<file path="src/rtl/mem_bus_ctrl_pkg.sv">
// ============================================================================
// Module : mem_bus_ctrl_pkg
// Brief  : Shared state encoding and address map for the memory bus controller.
// Rev    : 1.0  initial release
// ============================================================================
`default_nettype none

package mem_bus_ctrl_pkg;

    typedef enum logic [2:0] {
        ST_IDLE     = 3'd0,
        ST_RD       = 3'd1,
        ST_WR_SETUP = 3'd2,
        ST_WR_PULSE = 3'd3,
        ST_WR_HOLD  = 3'd4,
        ST_DONE     = 3'd5
    } state_e;

    localparam logic [31:0] BASE_LO   = 32'h8000_0000;
    localparam logic [31:0] EXT_LO    = 32'h8040_0000;
    localparam logic [31:0] RAM_HI    = 32'h8080_0000;
    localparam logic [31:0] UART_STAT = 32'hBFD0_03FC;
    localparam logic [31:0] UART_DATA = 32'hBFD0_03F8;

    function automatic logic is_base_ram(input logic [31:0] addr);
        return (addr >= BASE_LO) && (addr < EXT_LO);
    endfunction

endpackage

`default_nettype wire

</file>
<file path="src/rtl/mem_bus_ctrl.sv">
// ============================================================================
// Module : mem_bus_ctrl
// Brief  : Sequences CPU data accesses into multi-cycle SRAM/UART bus cycles,
//          shapes the write strobe, arbitrates BaseRAM and raises stalls.
// Rev    : 1.0  initial release
// ============================================================================
`default_nettype none

module mem_bus_ctrl
    import mem_bus_ctrl_pkg::*;
#(
    parameter int WR_SETUP_CYC = 1,
    parameter int WR_PULSE_CYC = 1,
    parameter int WR_HOLD_CYC  = 1,
    parameter int RD_CYC       = 1,
    parameter int CNT_W        = 3
) (
    input  logic        clk_50M,
    input  logic        rst_n,
    input  logic [31:0] if_addr_i,
    input  logic        if_ce_i,
    output logic [31:0] inst_o,
    output logic        inst_valid_o,
    input  logic        mem_ce_i,
    input  logic        mem_we_i,
    input  logic [31:0] mem_addr_i,
    input  logic [31:0] mem_wdata_i,
    input  logic [3:0]  mem_sel_i,
    output logic [31:0] mem_rdata_o,
    output logic        stall_req_o,
    output logic [31:0] rom_addr_o,
    output logic        rom_ce_o,
    input  logic [31:0] rom_data_i,
    output logic [31:0] ram2_addr_o,
    output logic [31:0] ram2_data_o,
    output logic        ram2_we_o,
    output logic [3:0]  ram2_sel_o,
    output logic        ram2_ce_o,
    input  logic [31:0] ram2_data_i
);

    state_e           state_q, state_d;
    logic [CNT_W-1:0] cnt_q, cnt_d;
    logic [31:0]      req_addr_q;
    logic [31:0]      req_wdata_q;
    logic [3:0]       req_sel_q;
    logic [31:0]      rdata_q;

    logic [CNT_W-1:0] w_limit;
    logic             w_last;
    logic             w_busy;

    always_comb begin
        w_limit = '0;
        case (state_q)
            ST_RD:       w_limit = CNT_W'(RD_CYC - 1);
            ST_WR_SETUP: w_limit = CNT_W'(WR_SETUP_CYC - 1);
            ST_WR_PULSE: w_limit = CNT_W'(WR_PULSE_CYC - 1);
            ST_WR_HOLD:  w_limit = CNT_W'(WR_HOLD_CYC - 1);
            default:     w_limit = '0;
        endcase
    end

    assign w_last = (cnt_q == w_limit);
    assign w_busy = (state_q == ST_RD) || (state_q == ST_WR_SETUP) ||
                    (state_q == ST_WR_PULSE) || (state_q == ST_WR_HOLD);

    always_comb begin
        state_d = state_q;
        cnt_d   = cnt_q + 1'b1;
        case (state_q)
            ST_IDLE: begin
                cnt_d = '0;
                if (mem_ce_i) begin
                    state_d = mem_we_i ? ST_WR_SETUP : ST_RD;
                end
            end
            ST_RD: begin
                if (w_last) begin
                    state_d = ST_DONE;
                    cnt_d   = '0;
                end
            end
            ST_WR_SETUP: begin
                if (w_last) begin
                    state_d = ST_WR_PULSE;
                    cnt_d   = '0;
                end
            end
            ST_WR_PULSE: begin
                if (w_last) begin
                    state_d = ST_WR_HOLD;
                    cnt_d   = '0;
                end
            end
            ST_WR_HOLD: begin
                if (w_last) begin
                    state_d = ST_DONE;
                    cnt_d   = '0;
                end
            end
            ST_DONE: begin
                state_d = ST_IDLE;
                cnt_d   = '0;
            end
            default: begin
                state_d = ST_IDLE;
                cnt_d   = '0;
            end
        endcase
    end

    // Request is captured only on the IDLE exit edge; mem_* changes while busy are ignored.
    always_ff @(posedge clk_50M or negedge rst_n) begin
        if (!rst_n) begin
            state_q     <= ST_IDLE;
            cnt_q       <= '0;
            req_addr_q  <= '0;
            req_wdata_q <= '0;
            req_sel_q   <= '0;
            rdata_q     <= '0;
        end else begin
            state_q <= state_d;
            cnt_q   <= cnt_d;
            if (state_q == ST_IDLE && mem_ce_i) begin
                req_addr_q  <= mem_addr_i;
                req_wdata_q <= mem_wdata_i;
                req_sel_q   <= mem_sel_i;
            end
            if (state_q == ST_RD && w_last) begin
                rdata_q <= ram2_data_i;
            end
        end
    end

    // Bus is parked outside RD/WR_* so UART strobes cannot leak past the access.
    always_comb begin
        ram2_addr_o = '0;
        ram2_data_o = '0;
        ram2_we_o   = 1'b1;
        ram2_sel_o  = 4'hF;
        ram2_ce_o   = 1'b0;
        if (w_busy) begin
            ram2_addr_o = req_addr_q;
            ram2_data_o = req_wdata_q;
            ram2_sel_o  = ~req_sel_q;
            ram2_ce_o   = 1'b1;
            ram2_we_o   = (state_q != ST_WR_PULSE);
        end
    end

    assign stall_req_o  = rst_n & (((state_q == ST_IDLE) & mem_ce_i) | w_busy);
    assign mem_rdata_o  = rdata_q;
    assign rom_addr_o   = if_addr_i;
    assign rom_ce_o     = rst_n & if_ce_i;
    assign inst_o       = rom_data_i;
    assign inst_valid_o = rst_n & if_ce_i & ~(w_busy & is_base_ram(req_addr_q));

endmodule

`default_nettype wire

</file>
<file path="config.mk">
export PLATFORM = asap7
export DESIGN_NAME = mem_bus_ctrl
export DESIGN_NICKNAME = d
export VERILOG_FILES = /design/src/rtl/mem_bus_ctrl_pkg.sv /design/src/rtl/mem_bus_ctrl.sv
export SDC_FILE = /design/constraint.sdc
export NUM_CORES = 1
export LEC_CHECK = 0
export BUFFER_PORTS_ARGS = -buffer_cell BUFx2_ASAP7_75t_R
export CORE_ASPECT_RATIO = 1.4
export CORE_UTILIZATION = 40
export CORNER = BC
export DETAILED_ROUTE_END_ITERATION = 16
export PLACE_DENSITY = 0.78
export SYNTH_ARGS = -nofsm -noshare
export SYNTH_HDL_FRONTEND = slang
export SYNTH_SLANG_ARGS = --single-unit
</file>
<file path="constraint.sdc">
# times in ps, capacitances in fF
create_clock -name clk_50M -period 230 [get_ports clk_50M]
set_input_delay 11.5 -clock clk_50M [delete_from_list [all_inputs] [get_ports clk_50M]]
set_output_delay 11.5 -clock clk_50M [all_outputs]
set_load 2 [all_outputs]
</file>
==> impl_metrics.tcl, run 1 <==
set metrics [dict create \
    route.detailed.drc 0 \
    cp-start-kind "register" \
    yosysMostFrequentCell "NOR2x1" \
    via_per_inst 5.61 \
    synth_flop_cell "DFFASRHQNx1" \
    clockBufferDepth 2 \
    overflow 0 \
    track_usage 0.0873 \
    seqCellArea_um2 40.2 \
    cts_root_buf "BUFx4" \
    cts_tree "built" \
    p_sw_mw 1.98 \
    die_area_um2 252 \
    finalInstanceArea_um2 121 \
    netlist_top_cells_area "DFFASRHQNx1 52%, NOR2x1 19%, AO21x1 8.2%, BUFx2 6.8%, AO21x2 3.7%" \
    timing.final.ws_setup_ps 2.49 \
    synth_seq_area_share 0.523 \
    r2r_cells 5 \
    seq_power_share 0.297 \
    synth-async-reset-ratio 1.00 \
    hpwl_um 1210 \
    critPathArrivalTime_ps 216 \
    max_slew.worst_pin.slew_ps 99.6 \
    fin_util 0.638 \
    fin_skew_ps 4.05 \
    vias 6838 \
    crit_type "reg2out" \
    slew_viol_final 0 \
    rows 60 \
    drive_gt1_frac 0.553 \
    power.leakage_nw 57.5 \
    avgRoutedWirePerCell_um 1.70 \
    placed_area_um2 94.2 \
    critPathCapture "ram2_addr_o[20]" \
    pwr-share-clk 0.074 \
    insertedDiodeCount 0 \
    syn_inst 539 \
    path_clk_slew_ps 21 \
    synthTopCellsByCount "165 x NOR2x1, 106 x DFFASRHQNx1, 72 x AO21x1, 72 x BUFx2, 40 x INVx1" \
    maxCapViolCount 0 \
    first_pass_iters 4 \
    routed_wl_um 2070 \
    finalSetupViolCount 0 \
    htreeDepth 3 \
    fin_crit_sh 0.989 \
    holdCritPathClass "in2async" \
    clock-sinks 106 \
    antenna_left 0 \
    crit_buf_inv 3 \
    setup_tns_ps 0 \
    routabilityCongestion 0.553 \
    path_cells "AND2x4, XNOR2x2, BUFx6f, BUFx10, NOR2x1, BUFx2" \
    rr_endpoint "mem_rdata_o[10]" \
    r2r_start "cnt_q[0]" \
    die_y_um 18.4 \
    cts_inserted_buffers 9 \
    cpMaxStageDelayCell "DFFASRHQNx1" \
    ys.warnings.count 1 \
    num_io_pins 338 \
    drtIter0Drc 158 \
    irDropWorstVdd_v 0.0114 \
    fillCellCount 826 \
    min_period_ps 228 \
    cp.depth 6 \
    required_ps 219 \
    crit_start "state_q[1]" \
    multiInputGateArea_um2 27.9 \
    die_x_um 13.7 \
    critPathMaxFanout 10 \
    synth_area_per_cell_um2 0.143 \
    netlist.area_leader.share 0.523 \
    synth_cell_types 25 \
    p_int_mw 3.02 \
    coreArea_um2 189 \
    max_freq_ghz 4.40 \
    hold_viol_final 0 \
    finalNonFillerCells 1219 \
    dp_cells 894 \
    critPathTopFamily "buffers and inverters" \
    powerDensity_nw_per_um2 41500 \
    slowest_delay_ps 47 \
    rrSetupSlack_ps 11 \
    initial_core_util 0.407 \
    p_sw_frac 0.397 \
    synth_seq_cells 106 \
    clk_latency_ps 50 \
    cp-end-kind "output port" \
    syn_area_um2 76.9 \
    grt_pass1_wl_um 2880 \
    grt_max_degree 74 \
    synth_top_area_cell "DFFASRHQNx1" \
    slew_headroom 0.689 \
    p_comb_frac 0.628 \
    final_nets 1264 \
    dp_slack_ps 34.4 \
    area_growth_pct 56.7 \
    numPortBuffers 209 \
    status "completed" \
    grt_pass1_vias 5951 \
    rsz0062_at_grt "true" \
]
==> power by group through the flow <==
| stage | clock [mW] | sequential (mW) | combinational [mW] |
|---|---|---|---|
| 2_1_floorplan | 0 | 1.45 | 1.78 |
| 3_3_place_gp | 0 | 1.49 | 2.25 |
| 3_5_place_dp | 0 | 1.49 | 2.27 |
| 4_1_cts | 0.379 | 1.47 | 2.63 |
| 5_1_grt | 0.393 | 1.51 | 3.27 |
| 6_report | 0.371 | 1.49 | 3.14 |
==> flip-flops by register name, summed over array words and instances, names as in the netlist <==
register     flops
state_q          3
req_wdata_q     32
cnt_q            3
mem_rdata_o     32
req_addr_q      32
req_sel_q        4
==> worst min-delay path, cell delays in order <==
cell and delay, ps:
BUFx2 15, BUFx2 19, BUFx6f 33
==> per-layer routing <==
metal / vias to the layer above / wire length (um) / track usage
M7: - / 0 / 0
M6: 0 / 4 / 0.00463
M5: 32 / 119 / 0.0407
M4: 199 / 212 / 0.0290
M3: 496 / 1060 / 0.173
M2: 3491 / 672 / 0.185
M1: 2620 / - / -
==> cell families (layout without fill, tap and decap cells) <==
group           after synthesis  in the layout  share of synthesized area
compound gates              107            107                      0.130
xor+xnor                      2              2                    0.00417
fa+ha+maj                     1              1                    0.00171
buf+inv                     134            589                      0.126
flops                       106            106                      0.523
other cells                   1            106                   0.000569
simple gates                188            188                      0.215
==> how the worst min path moves through the flow <==
stage                    start  depth (start not counted)               to
2_1_floorplan            rst_n                          0         cnt_q[0]
3_5_place_dp    rom_data_i[12]                          0       inst_o[12]
3_3_place_gp    rom_data_i[12]                          0       inst_o[12]
4_1_cts        mem_wdata_i[10]                          2  req_wdata_q[10]
6_report                 rst_n                          3  req_wdata_q[12]
5_1_grt                  rst_n                          3       state_q[0]
==> cells in the final DEF, fill, tap and decap left out, types with 4 or more instances in the layout <==
| cell | count |
|---|---|
| BUFx4 | 9 |
| DFFASRHQNx1 | 106 |
| BUFx3 | 39 |
| TIEHIx1 | 106 |
| NOR2x1 | 153 |
| OR2x2 | 4 |
| NOR2x2 | 12 |
| BUFx2 | 483 |
| AO21x2 | 28 |
| AO21x1 | 72 |
| BUFx6f | 7 |
| INVx1 | 40 |
==> cell type report <==
cell class	count	area share
clock inverter	4	0.00266
clock buffer	11	0.0102
sequential	106	0.333
tap	120	0.0290
timing repair buffer	534	0.340
inverter	40	0.0145
tie	106	0.0385
multi-input combinational	298	0.231
==> repair_timing <==
| item | CTS | global route |
|---|---|---|
| pin swaps | 1 | 8 |
| setup endpoints to repair | 70 | 56 |
| gates resized for setup | 5 | 47 |
| endpoints found under the hold margin | 207 | 130 |
| hold buffers | 183 | 118 |
| setup buffers | 3 | 2 |
| gates cloned | 0 | 4 |
==> per-stage QoR <==
step           hold slack [ps]  power [mW]
6_report                  3.32        5.00
5_1_grt                 -0.693        5.17
4_1_cts                  -28.9        4.47
3_5_place_dp              23.0        3.76
3_3_place_gp              23.0        3.74
2_1_floorplan            -5.40        3.23
Note: power is estimated with default switching activity, not from simulation.
==> inputs of run 2 (changes only) <==
PLACE_DENSITY = unset   (was 0.78)
PLACE_DENSITY_LB_ADDON = 0.12   (was unset)
==> impl_metrics.tcl, run 2 (synthesized netlist as in run 1, its figures left out) <==
set metrics [dict create \
    rsz0062_at_grt "true" \
    max_slew.worst_pin.slew_ps 206 \
    numPortBuffers 209 \
    globalRoutem2Util 0.182 \
    num_io_pins 338 \
    wl_m4_um 162 \
    crit_type "reg2out" \
    die_x_um 13.7 \
    holdCritPathClass "in2reg" \
    vias 6665 \
    globalRoute.busiestLayer "M2" \
    hold_slack_ps 3.43 \
    drtIter0Drc 177 \
    hold_viol_final 0 \
    p_sw_frac 0.392 \
    rows 60 \
    hpwl_um 1280 \
    routabilityCongestion 0.570 \
    p_sw_mw 1.87 \
    coreArea_um2 189 \
    path_clk_slew_ps 22 \
    clock-sinks 106 \
    status "completed" \
    first_pass_iters 4 \
    overflow 0 \
    cpMaxStageDelayCell "DFFASRHQNx1" \
    pwr-share-clk 0.089 \
    cp-start-kind "register" \
    seq_power_share 0.307 \
    crit_buf_inv 2 \
    die_area_um2 252 \
    route.detailed.drc 0 \
    min_period_ps 226 \
    path_cells "AND2x4, XNOR2x2, BUFx3, OR2x2, BUFx2" \
    area_growth_pct 54.8 \
    powerDensity_nw_per_um2 40100 \
    grt_pass1_vias 6197 \
    clockBufferDepth 2 \
    antenna_left 0 \
    routed_wl_um 1900 \
    grtUsagem3 0.168 \
    slew_headroom 0.357 \
    rrSetupSlack_ps 12 \
    final_cell_mix "512 x BUFx2, 165 x NOR2x1, 106 x DFFASRHQNx1, 106 x TIEHIx1, 72 x AO21x1" \
    max_freq_ghz 4.43 \
    slowest_delay_ps 49 \
    power.leakage_nw 55.9 \
    die_y_um 18.4 \
    drt-m2-wl_um 674 \
    critPathTopFamily "flip-flops" \
    layout_commonest_cell "BUFx2" \
    cts_tree "built" \
    dp_slack_ps 27.5 \
    initial_core_util 0.407 \
    cp-end-kind "output port" \
    slew_viol_final 0 \
    critPathMaxFanout 7 \
    wl_m3_um 905 \
    required_ps 219 \
    fin_crit_sh 0.982 \
    setup_tns_ps 0 \
    fin_skew_ps 3.17 \
    use_m4 0.0271 \
    p_comb_frac 0.604 \
    finalSetupViolCount 0 \
    clk_latency_ps 49 \
    irDropWorstVdd_v 0.00819 \
    cts_root_buf "BUFx4" \
    cts_inserted_buffers 9 \
    timing.final.ws_setup_ps 4.17 \
    grt_max_degree 93 \
    final_nets 1264 \
    drive_gt1_frac 0.541 \
    p_int_mw 2.91 \
    critPathArrivalTime_ps 214 \
    via_per_inst 5.47 \
    track_usage 0.0865 \
    htreeDepth 3 \
    power_mw 4.78 \
    grt_pass1_wl_um 2870 \
    avgRoutedWirePerCell_um 1.55 \
    maxCapViolCount 0 \
    insertedDiodeCount 0 \
]
run 2: final timing paths:
| path | to | from | cells after the start |
|---|---|---|---|
| max | ram2_sel_o[3] | state_q[0] | 5 |
| min | state_q[1] | mem_ce_i | 3 |
| max reg2reg | mem_rdata_o[26] | cnt_q[1] | 5 |
| min reg2reg | cnt_q[2] | cnt_q[2] | 2 |
| max in group asynchronous | req_wdata_q[25] | rst_n | 4 |
| min in group asynchronous | req_wdata_q[24] | rst_n | 4 |
run 2: per-layer routing:
layer  part of all wire  vias to the layer above
M2                 0.36                     3445
M1                    -                     2619
M5                0.071                       56
M7                    0                        -
M6               0.0090                        0
M3                 0.48                      370
M4                0.085                      175
run 2: metrics by stage:
| step | cells | instance area [um^2] | utilization |
|---|---|---|---|
| finish | 1219 | 119 | 0.630 |
| floorplan | 644 | 81.5 | - |
| global route | 1219 | 119 | 0.630 |
| global placement | 896 | 94.4 | 0.500 |
| CTS | 1101 | 110 | 0.584 |
| detailed placement | 896 | 94.4 | 0.500 |
run 2: what timing repair did:
action,4_1_cts,5_1_grt
hold buffers,185,118
pin swaps,1,1
endpoints found under the setup margin,65,32
setup buffers,4,0
hold endpoints to repair,115,41
gates resized for setup,0,2
gates cloned,1,0
run 2: cell type report:
cell class	instances	area, um^2
clock buffers	13	1.74
clock inverters	2	0.190
fillers	1021	69.9
inverters	40	1.75
multi-input cells	299	27.3
flip-flops and latches	106	40.2
well taps	120	3.50
tie cells	106	4.64
repair buffers	533	39.7
run 2: worst min-delay path: cells and delay by family:
kind	cells	cell delay, ps
AO/OA/AOI/OAI	2	42
buffers and inverters	1	13
run 2: power groups by stage:
stage / registers [mW] / logic (mW) / clock network [mW]
after floorplan: 1.45 / 1.78 / 0
after detailed placement: 1.49 / 2.32 / 0
after global placement: 1.49 / 2.31 / 0
final: 1.47 / 2.89 / 0.423
after global routing: 1.49 / 3.02 / 0.449
after CTS: 1.47 / 2.67 / 0.434
